===== src/rtl/uart_pkg.sv =====
// uart_pkg: shared UART definitions for the receive and transmit paths.
//   DATA_BITS  : payload bits per frame (8N1, LSB first)
//   IDX_W      : width of a bit index within the payload
//   rx_state_t : receiver frame-tracking states
//   half_count : bit-timer count at which a bit centre is reached
package uart_pkg;

  localparam int DATA_BITS = 8;
  localparam int IDX_W     = $clog2(DATA_BITS);

  typedef enum logic [2:0] {
    IDLE,
    START,
    DATA,
    STOP,
    WAIT_IDLE
  } rx_state_t;

  // Integer division keeps the centre sample on or just before the true middle.
  function automatic int half_count(input int clks_per_bit);
    return (clks_per_bit - 1) / 2;
  endfunction

endpackage


===== src/rtl/uart_bit_timer.sv =====
// uart_bit_timer: bit-period counter for the UART receiver.
//   clk       in  system clock
//   rst       in  async reset, active-high
//   clr       in  force the count back to 0 on the next edge
//   half_tick out count == (CLKS_PER_BIT-1)/2, the centre of a bit started at count 0
//   full_tick out count == CLKS_PER_BIT-1; the counter wraps to 0 on the next edge
module uart_bit_timer
  import uart_pkg::*;
#(
  parameter int CLKS_PER_BIT = 16
) (
  input  logic clk,
  input  logic rst,
  input  logic clr,
  output logic half_tick,
  output logic full_tick
);

  localparam int CNT_W = (CLKS_PER_BIT > 1) ? $clog2(CLKS_PER_BIT) : 1;
  localparam logic [CNT_W-1:0] HALF = CNT_W'(half_count(CLKS_PER_BIT));
  localparam logic [CNT_W-1:0] LAST = CNT_W'(CLKS_PER_BIT - 1);

  logic [CNT_W-1:0] cnt;

  always_ff @(posedge clk or posedge rst) begin
    if (rst) begin
      cnt <= '0;
    end else if (clr || (cnt == LAST)) begin
      cnt <= '0;
    end else begin
      cnt <= cnt + 1'b1;
    end
  end

  assign half_tick = (cnt == HALF);
  assign full_tick = (cnt == LAST);

endmodule


===== src/rtl/uart_rx_msg.sv =====
// uart_rx_msg: UART 8N1 receiver with a one-entry holding register.
//   clk       in  system clock, rising edge
//   nRst      in  async reset, active-high (1 = reset)
//   rx_serial in  serial line, idle high, asynchronous to clk
//   rx_ready  in  consumer takes rx_byte this cycle when rx_valid=1
//   rx_byte   out received byte, stable while rx_valid=1
//   rx_valid  out holding register full
//   frame_err out one-cycle pulse: stop bit sampled low, byte discarded
//   overrun   out one-cycle pulse: byte completed while holding register full, byte dropped
//   rx_busy   out receiver is in any state other than IDLE
module uart_rx_msg
  import uart_pkg::*;
#(
  parameter int CLKS_PER_BIT = 16
) (
  input  logic                 clk,
  input  logic                 nRst,
  input  logic                 rx_serial,
  input  logic                 rx_ready,
  output logic [DATA_BITS-1:0] rx_byte,
  output logic                 rx_valid,
  output logic                 frame_err,
  output logic                 overrun,
  output logic                 rx_busy
);

  localparam logic [IDX_W-1:0] LAST_IDX = IDX_W'(DATA_BITS - 1);

  logic                 sync_p0;
  logic                 rxs;
  rx_state_t            state;
  rx_state_t            state_nxt;
  logic                 tmr_clr;
  logic                 half_tick;
  logic                 full_tick;
  logic                 sample_bit;
  logic                 stop_ok;
  logic                 stop_bad;
  logic [IDX_W-1:0]     idx;
  logic [DATA_BITS-1:0] shift;
  logic                 dlv_p;

  // Stage p0/p1: two-flop synchronizer; idles high so reset never looks like a start bit
  always_ff @(posedge clk or posedge nRst) begin
    if (nRst) begin
      sync_p0 <= 1'b1;
      rxs     <= 1'b1;
    end else begin
      sync_p0 <= rx_serial;
      rxs     <= sync_p0;
    end
  end

  uart_bit_timer #(
    .CLKS_PER_BIT(CLKS_PER_BIT)
  ) u_timer (
    .clk      (clk),
    .rst      (nRst),
    .clr      (tmr_clr),
    .half_tick(half_tick),
    .full_tick(full_tick)
  );

  always_ff @(posedge clk or posedge nRst) begin
    if (nRst) begin
      state <= IDLE;
    end else begin
      state <= state_nxt;
    end
  end

  // The timer is held at 0 in IDLE so that START measures from the detected edge,
  // and is cleared again at the start-bit centre so every later full_tick is a bit centre.
  always_comb begin
    state_nxt  = state;
    tmr_clr    = 1'b0;
    sample_bit = 1'b0;
    stop_ok    = 1'b0;
    stop_bad   = 1'b0;
    case (state)
      IDLE: begin
        tmr_clr = 1'b1;
        if (!rxs) state_nxt = START;
      end
      START: begin
        if (half_tick) begin
          tmr_clr   = 1'b1;
          state_nxt = rxs ? IDLE : DATA;
        end
      end
      DATA: begin
        if (full_tick) begin
          sample_bit = 1'b1;
          if (idx == LAST_IDX) state_nxt = STOP;
        end
      end
      STOP: begin
        if (full_tick) begin
          if (rxs) begin
            stop_ok   = 1'b1;
            state_nxt = IDLE;
          end else begin
            stop_bad  = 1'b1;
            state_nxt = WAIT_IDLE;
          end
        end
      end
      WAIT_IDLE: begin
        // A held-low line (break) must not be mistaken for a new start bit.
        tmr_clr = 1'b1;
        if (rxs) state_nxt = IDLE;
      end
      default: state_nxt = IDLE;
    endcase
  end

  always_ff @(posedge clk or posedge nRst) begin
    if (nRst) begin
      idx <= '0;
    end else if ((state == START) && half_tick) begin
      idx <= '0;
    end else if (sample_bit) begin
      idx <= idx + 1'b1;
    end
  end

  // Stage p2: payload shift register (LSB first, written by index)
  always_ff @(posedge clk) begin
    if (sample_bit) shift[idx] <= rxs;
  end

  // Stage p3: deliver cycle follows the stop-bit sample; holding register and flag pulses
  always_ff @(posedge clk or posedge nRst) begin
    if (nRst) begin
      dlv_p <= 1'b0;
    end else begin
      dlv_p <= stop_ok;
    end
  end

  always_ff @(posedge clk or posedge nRst) begin
    if (nRst) begin
      rx_byte   <= '0;
      rx_valid  <= 1'b0;
      frame_err <= 1'b0;
      overrun   <= 1'b0;
    end else begin
      frame_err <= stop_bad;
      overrun   <= dlv_p && rx_valid && !rx_ready;
      // A consumer take and a new delivery in the same cycle swap bytes without a bubble.
      if (dlv_p && (!rx_valid || rx_ready)) begin
        rx_byte  <= shift;
        rx_valid <= 1'b1;
      end else if (rx_valid && rx_ready) begin
        rx_valid <= 1'b0;
      end
    end
  end

  assign rx_busy = (state != IDLE);

endmodule


===== config.mk =====
export PLATFORM = ihp-sg13g2
export DESIGN_NAME = uart_rx_msg
export DESIGN_NICKNAME = d
export VERILOG_FILES = /design/src/rtl/uart_pkg.sv /design/src/rtl/uart_bit_timer.sv /design/src/rtl/uart_rx_msg.sv
export SDC_FILE = /design/constraint.sdc
export NUM_CORES = 1
export LEC_CHECK = 0
export BUFFER_PORTS_ARGS = -buffer_cell sg13g2_buf_2
export CORE_MARGIN = 35
export CORE_UTILIZATION = 40
export CTS_CLUSTER_DIAMETER = 50
export DETAILED_ROUTE_END_ITERATION = 8
export PLACE_DENSITY = 0.63
export RECOVER_POWER = 100
export SYNTH_ARGS = -nofsm -noshare
export SYNTH_HDL_FRONTEND = slang
export SYNTH_HIERARCHICAL = 1
export SYNTH_SLANG_ARGS = --single-unit

===== constraint.sdc =====
create_clock -name clk -period 2.5 [get_ports clk]
set_input_delay 0.375 -clock clk [delete_from_list [all_inputs] [get_ports clk]]
set_output_delay 0.375 -clock clk [all_outputs]
set_load 0.01 [all_outputs]

======== After elaboration in Yosys (flattened, before gate mapping) ========
Cells that the tools add are included.
cells by class
  add/subtract/negate cells ............... 2
  magnitude comparators ................... 2
  equal/unequal tests ..................... 13
  muxes and demuxes ....................... 27
  reduce and logical (&&, ||, !) cells .... 16
operators with widths
  operator             number
  $mux 3               9
  $pmux 3 s5           1
  $mux 1               12
  $ne 2x2->1 const B   6
  $bwmux 8             1
  $eq 3x2->1 const B   2
  $eq 3x3->1 const B   2
  $logic_and 1x1->1    6
  $reduce_and 6->1     1
  $add 4x1->4 const B  1
  $eq 4x3->1 const B   1
  $eq 4x4->1 const B   1
  $lt 3x4->1 const B   1
  $mux 4               1
  $reduce_bool 2->1    2
  $add 3x1->3 const B  1
  $demux 1 s3          1
  $eq 3x1->1 const B   1
  $ge 3x1->1 const B   1
  $logic_not 3->1      1
  $reduce_bool 3->1    1
  $logic_not 1->1      2
  $logic_or 1x1->1     2
  $mux 2               1
  other kinds (2)      2
word-level totals
  bits in registers ....................... 32
  input port bits ......................... 4
  output and inout bits ................... 12
  logic and storage cells ................. 71

======== Depth between registers and ports, before layout ========
Gate-level depths: netlist of the first run.
  depth in word-level cells ............... 5
  gate-level depth with buffers ........... 6
  mapped depth without buffers ............ 5

======== Hierarchy ========
The synthesis of the first run kept the hierarchy.
by module, submodules not included
  module          instances  cells an instance  area each (um2)  seq. area each (um2)
  uart_rx_msg     1          106                2286.1           1371.7
  uart_bit_timer  1          17                 310.3            196.0

======== Least setup slack after synthesis of the first run ========
No wires, ideal clock.
  path type ............................... reg2reg
  start ................................... register u_timer.cnt[0]
  end ..................................... register shift[7]
  library setup time ...................... 122 ps
  data arrival time ....................... 1022 ps
  required time ........................... 2378 ps
  path slack .............................. 1356 ps
  cell stages (with the launch flop) ...... 7
  path buffers ............................ 1
  period minus slack after synthesis ...... 1144 ps
  cells stage by stage .................... dfrbpq_1 nand3_1 nor2_1 nand3b_1 buf_4 nor4_2 mux2_1
on the way
  cells in the longest elaborated chain, start to end .. 3
RTL lines
  element                         line                  source
  start: declaration              uart_bit_timer.sv:23  logic [CNT_W-1:0] cnt;
  start signal: assignment        uart_bit_timer.sv:31  cnt <= cnt + 1'b1;
  $eq 4x4->1                      uart_bit_timer.sv:36  assign full_tick = (cnt == LAST);
  net full_tick                   uart_rx_msg.sv:35     logic full_tick;
  $mux 1                          uart_rx_msg.sv:92     if (full_tick) begin
  $mux 1                          uart_rx_msg.sv:80     case (state)
  end signal: indexed assignment  uart_rx_msg.sv:129    if (sample_bit) shift[idx] <= rxs;
  end: declaration                uart_rx_msg.sv:40     logic [DATA_BITS-1:0] shift;
The timed path passes the listed nets, and every way through them passes these cells.
A chain may end at the register's enable or synchronous reset.

======== Final worst setup path of the first run ========
  start ................................... register u_timer.cnt[0]
  end ..................................... register shift[3]
The elaborated chain is that of the path after synthesis.

==> impl_metrics.csv, run 1 <==
group,metric,value,unit
run_status,status,"complete, no violations",
yosys,synth_ff_type,"dfrbpq_1",
yosys,ys_top_cells_by_count,"32 x dfrbpq_1, 16 x mux2_1, 12 x nor2_1, 9 x inv_1, 9 x nand2_1",
cells_and_area,area_delta_synth_final,9.154,%
sta,finClkSkew,0.002382,ns
yosys,syn_area_per_cell,21.11,sq um
sta,hold_viol,0,
sta,tightest_slew,0.3144,ns
yosys,yosysSeqAreaShare,60.38,%
yosys,synth_top_cell_by_area,"dfrbpq_1",
cells_and_area,finish.instance_area,2834,sq um
cts,cts_tree,"done",
cts,clockRootBuffer,"buf_4",
pwr,powerDensity,402.8,nW/um^2
place,dp_cells,148,
grt,grt_pass1_vias,939,
floorplanning,die_y,150.6,microns
cts,clk_pin_slew,0.04,ns
yosys,yosysUniqueCellTypes,27,
pwr,vdd_drop_max,4033,uV
critical_path,required,2.60,ns
hold_path,hold_depth,0,
sta,post-route-period-util,56.70,%
route,drt_wl_total,3.700,mm
sta,period_needed,1.417,ns
route,wire_per_inst,23.57,microns
floorplanning,io_pins,16,
yosys,ys.warnings.count,4,
route,drtAntennaViolNets,0,
critical_path,endpoint_kind,"register",
pwr,power.leakage,212.0,nW
yosys,ys_ff_latch,32,
cts,numClockSinks,32,
critical_path,arrival,1.52,ns
critical_path,cp_max_fo,8,
yosys,synth.most_common_cell,"dfrbpq_1",
cells_and_area,nets,163,
sta,fanout_violations,0,
grt,antenna_found_initial,0,
cells_and_area,final_core_utilization,46.77,%
place,dp_hpwl,2.851,mm
route,vias,911,
cts,cts_made_buffers,9,
cells_and_area,fillers,363,
sta,whs,0.1955,ns
route,drcViolationCount,0,
hold_path,hold_class,"register to register",
place,gp_congestion,0.4772,
floorplanning,rows,20,
place,place_area,2781,sq um
place,io_buffers,15,
critical_path,start_kind,"register",
sta,max_slew_margin,87.46,%
sta,setup_viol,0,
yosys,synthTopCellsByArea,"dfrbpq_1 60%, mux2_1 11%, nor4_2 4.2%",
grt,grt_overflow_total,0,
grt,grt_max_degree,9,
cts,clk_latency,0.22,ns
place,preCtsSetupSlack,1.021,ns
cts,cts_setup_buffers,0,
floorplanning,coreArea,6060,sq um
cts,cts_resized,0,
cells_and_area,drive_gt1_share,7.006,%
flow_run,timing.max_cap.violations,0,
cells_and_area,instances_no_fill,157,
sta,tns,0,ns
sta,fin_ws,1.083,ns
floorplanning,die_x,150.6,microns
cells_and_area,n_antenna_cell,0,
sta,drv_slew,0,
route,drt_pass1_iterations,4,
yosys,synthesis.area,2596,sq um
sta,rsz0062_at_grt,"no",
cts,h-tree-depth,3,
cts,cts_hold_buf,0,
critical_path,crit_type,"register to register",
route,drtIter0Drc,11,
cts,clk_path_buf_depth,2,
floorplanning,die-area,22670,sq um
grt,grt_pass1_wl,5.659,mm
critical_path,reg2reg_depth,6,
grt,grt_usage,2.396,%
route,routed_via_density,5.803,
yosys,netlist.area_leader.share,60.38,%
pwr,p_total,1.141,mW
floorplanning,start_util,42.84,%
floorplanning,n_tap_cell,0,
yosys,synthCells,123,
sta,fmax,705.5,MHz
[metal layers]
metal	part of all wire (%)	routed length, microns	track usage (%)
Metal2	53	1975	5.698
Metal3	45	1680	4.054
Metal4	1.2	44	0
Metal5	0	0	0
[cell families (layout without fill, tap and decap cells)]
family / after synthesis / after routing / share of synthesized area (%)
flip-flops: 32 / 32 / 60.38
XOR/XNOR: 3 / 3 / 1.677
multiplexers: 16 / 16 / 11.18
buffers and inverters: 12 / 39 / 3.634
other: 1 / 8 / 0.2795
AND/OR/NAND/NOR: 49 / 49 / 19.08
AO/OA/AOI/OAI: 10 / 10 / 3.771
[path summary, 6_finish.rpt]
| check | startpoint | slack, ns | end |
|---|---|---|---|
| max reg2reg | u_timer/cnt[0] | 1.08 | shift[3] |
| max | u_timer/cnt[0] | 1.08 | shift[3] |
| min reg2reg | sync_p0 | 0.20 | rxs |
| min in group asynchronous | nRst | 0.43 | u_timer/cnt[2] |
| min | sync_p0 | 0.20 | rxs |
| max in group asynchronous | nRst | 1.70 | frame_err |
[power breakdown]
| group | internal, mW | switching, mW |
|---|---|---|
| combinational | 0.0509 | 0.0648 |
| sequential | 0.758 | 0.0281 |
| clock | 0.131 | 0.108 |
| total | 0.940 | 0.201 |
[sequential cells by signal, indices dropped and copies added, names as in the netlist]
register and cells:
rx_valid 1, idx 3, u_timer/cnt 4, rx_byte 8
sync_p0 1, dlv_p 1, shift 8, rxs 1
state 3, frame_err 1, overrun 1
[final cells by class]
type	instances	area [sq um]	share of cell area (%)
Tie cell	8	58.06	2.049
Inverter	9	48.99	1.729
Multi-Input combinational cell	78	872.7	30.79
Clock buffer	9	130.6	4.609
Sequential cell	32	1568	55.31
Timing Repair Buffer	21	156.0	5.506
[layout by cell type (no fill, tap or decap), drive strengths merged, types with 3 or more instances in the layout]
cell    netlist  final
nor2         12     12
a21oi         4      4
o21ai         3      3
nand2b        4      4
nand2         9      9
tiehi         1      8
nor4          6      6
buf           3     30
nor3          3      3
inv           9      9
nand3b        3      3
dfrbpq       32     32
mux2         16     16
[worst max-delay path, cell delays in order (launching register included)]
cell and delay, ns:
dfrbpq_1 0.21, nand3_1 0.14, nor2_1 0.16, nand3b_1 0.19, buf_1 0.18, nor4_1 0.22, mux2_1 0.21
Note: power is estimated with default switching activity, not from simulation.
==> inputs of run 2 (changes only) <==
Settings changed: ABC_AREA set to 1, PLACE_DENSITY 0.63 to 0.65.
Clock period 2.5 ns to 1.25 ns, I/O delays scaled along.
==> run 2 against run 1 <==
Net effect:
- first-iteration DRC count grew to 6.3 times the previous value
- register-to-register slack worse by 0.98 ns
- via count is 8.5% higher
- fmax is 24% higher
- synthesized cell count is 19% higher
- critical path depth is 3 higher
- clock skew is 0.00087 ns lower
- final area is 1.3% higher
- clock power is 100% higher
- highest routed layer unchanged
==> impl_metrics.csv, run 2 <==
group,metric,value,unit
floorplanning,die_y,149.7,microns
sta,fin_ws,0.1066,ns
pwr,vdd_drop_max,4723,uV
yosys,ys.warnings.count,4,
critical_path,start_kind,"register",
yosys,netlist.area_leader.share,61.67,%
cells_and_area,multi_input_area,869.1,sq um
floorplanning,start_util,42.45,%
cts,cts_made_buffers,9,
place,dp_hpwl,3.064,mm
grt,grt_max_degree,9,
flow_run,timing.max_cap.violations,0,
run_status,status,"complete, no violations",
grt,antenna_found_initial,0,
yosys,synth_top_cell_by_area,"dfrbpq_1",
place,place_area,2751,sq um
sta,max_slew_margin,86.76,%
yosys,synthCells,146,
critical_path,max_stage_delay,0.22,ns
place,io_buffers,15,
yosys,synth_ff_type,"dfrbpq_1",
cells_and_area,final_common_cell,"nand2_1",
place,gp_congestion,0.4816,
sta,setup_viol,0,
yosys,yosysSeqAreaShare,61.67,%
yosys,synth.most_common_cell,"nand2_1",
sta,fmax,874.6,MHz
yosys,ys_ff_latch,32,
cells_and_area,seq_area,1569,sq um
floorplanning,die-area,22410,sq um
critical_path,critical-path-slowest-cell,"dfrbpq_1",
cells_and_area,fillers,367,
pwr,powerDensity,803.1,nW/um^2
place,preCtsSetupSlack,0.06165,ns
floorplanning,coreArea,5988,sq um
critical_path,endpoint_kind,"register",
pwr,power.leakage,201.8,nW
sta,drv_slew,0,
sta,tightest_slew,0.3320,ns
yosys,synthTopCellsByArea,"dfrbpq_1 62%, nand2_1 10%, mux2_1 5.7%",
cells_and_area,layout_common_cells,"37 x nand2_1, 31 x dfrbpq_1, 16 x inv_1, 16 x buf_1, 15 x nor2_1",
floorplanning,rows,20,
route,drt_wl_total,3.893,mm
yosys,yosysUniqueCellTypes,16,
cts,numClockSinks,32,
hold_path,hold_class,"input pin to register",
hold_path,holdCritStartpoint,"rx_serial",
cells_and_area,drive_gt1_share,11.60,%
yosys,synthesis.area,2542,sq um
route,wire_per_inst,21.51,microns
cts,clk_latency,0.22,ns
grt,grt_overflow_total,0,
cts,cts_tree,"done",
sta,finClkSkew,0.001508,ns
floorplanning,n_tap_cell,0,
sta,hold_viol,0,
cts,h-tree-depth,3,
yosys,ys_top_cells_by_count,"35 x nand2_1, 32 x dfrbpq_1, 16 x inv_1, 16 x nor2_1, 9 x o21ai_1",
cells_and_area,n_antenna_cell,0,
sta,period_needed,1.143,ns
cts,cts_hold_buf,0,
route,drt_pass1_iterations,4,
critical_path,crit_start,"u_timer/cnt[1]",
sta,tns,0,ns
cells_and_area,finish.instance_area,2872,sq um
cells_and_area,reg_top3,"rx_byte (8), shift (8), u_timer/cnt (4)",
sta,post-route-period-util,91.47,%
critical_path,arrival,1.23,ns
cts,clk_path_buf_depth,2,
grt,grt_pass1_vias,1040,
critical_path,r2r-start,"u_timer/cnt[1]",
yosys,syn_area_per_cell,17.41,sq um
grt,grt_usage,2.608,%
route,vias,988,
route,routed_via_density,5.459,
cts,clk_pin_slew,0.04,ns
critical_path,crit_type,"register to register",
floorplanning,io_pins,16,
route,drtIter0Drc,69,
cells_and_area,area_delta_synth_final,12.99,%
sta,rsz0062_at_grt,"no",
critical_path,cp_max_fo,5,
cells_and_area,final_core_utilization,47.97,%
route,drcViolationCount,0,
critical_path,worstPathCellList,"nand2_2 -> nor2b_2 -> nand2_2 -> inv_1 -> nand3_1 -> buf_4 -> nor2b_2 -> nand2_1 -> o21ai_1",
route,drtAntennaViolNets,0,
cells_and_area,nets,187,
cts,clockRootBuffer,"buf_4",
sta,fanout_violations,0,
floorplanning,die_x,149.7,microns
grt,grt_pass1_wl,6.192,mm
critical_path,required,1.34,ns
run 2: cell count changes after synthesis, moves of 3 or more:
cell	before	now
a21oi_1	4	0
nor3_1	3	6
nand3_1	2	6
nand2_2	0	4
mux2_1	16	8
o21ai_1	3	9
inv_1	9	16
nor2_1	12	16
nand2_1	9	35
nor4_2	5	0
nand3b_1	3	0
run 2: critical path: cells and delay by family, from the launching register on:
| family | cells | cell delay, ns |
|---|---|---|
| and+or+nand+nor | 6 | 0.53 |
| DFF | 1 | 0.22 |
| buffers and inverters | 2 | 0.18 |
| AOI/OAI and AO/OA | 1 | 0.10 |
run 2: per-layer routing:
layer   share of wire (%)  routed length, microns  GRT usage (%)
Metal2                 55                    2157          6.164
Metal3                 44                    1724          4.443
Metal4               0.28                      11              0
Metal5                  0                       0              0
run 2: area by class of cell:
class | instances | share of cell area, %
repair buffers | 20 | 5.496
clock buffers | 9 | 4.548
inverters | 16 | 3.032
multi-input cells | 96 | 30.26
flip-flops and latches | 32 | 54.64
tie cells | 8 | 2.021
run 2: final timing paths:
check	slack, ns	end	cells past startpoint
worst max-delay path	0.11	shift[7]	9
worst max register to register	0.11	shift[7]	9
min in group asynchronous	0.25	u_timer/cnt[3]	2
max in group asynchronous	0.64	rx_byte[5]	3
worst min register to register	0.20	rxs	0
worst min-delay path	0.07	sync_p0	2
run 2: cells by family (layout without fill, tap and decap cells):
group           count (synthesis)  after routing  share of synthesized area, %
simple gates                   79             79                         25.41
compound gates                  9              9                         3.212
flops                          32             32                         61.67
mux                             8              8                         5.710
other cells                     1              8                        0.2855
buf+inv                        17             45                         3.712
run 2: report_power, final:
group | internal, mW | switching, mW
combinational | 0.104 | 0.163
sequential | 1.50 | 0.0624
clock | 0.262 | 0.216
total | 1.87 | 0.441
run 2: through the flow:
step | total power, mW | hold WS (ns) | cells
final | 2.307 | 0.07182 | 181
after global placement | 1.804 | 0.1847 | 171
after floorplan | 1.745 | 0.1836 | 153
after global routing | 2.404 | 0.05482 | 181
after detailed placement | 1.831 | 0.1878 | 171
after CTS | 2.311 | 0.06331 | 180
run 2: repair_timing:
action	4_1_cts	5_1_grt
setup endpoints to repair	0	12
setup buffers	0	1
resized for setup	0	3
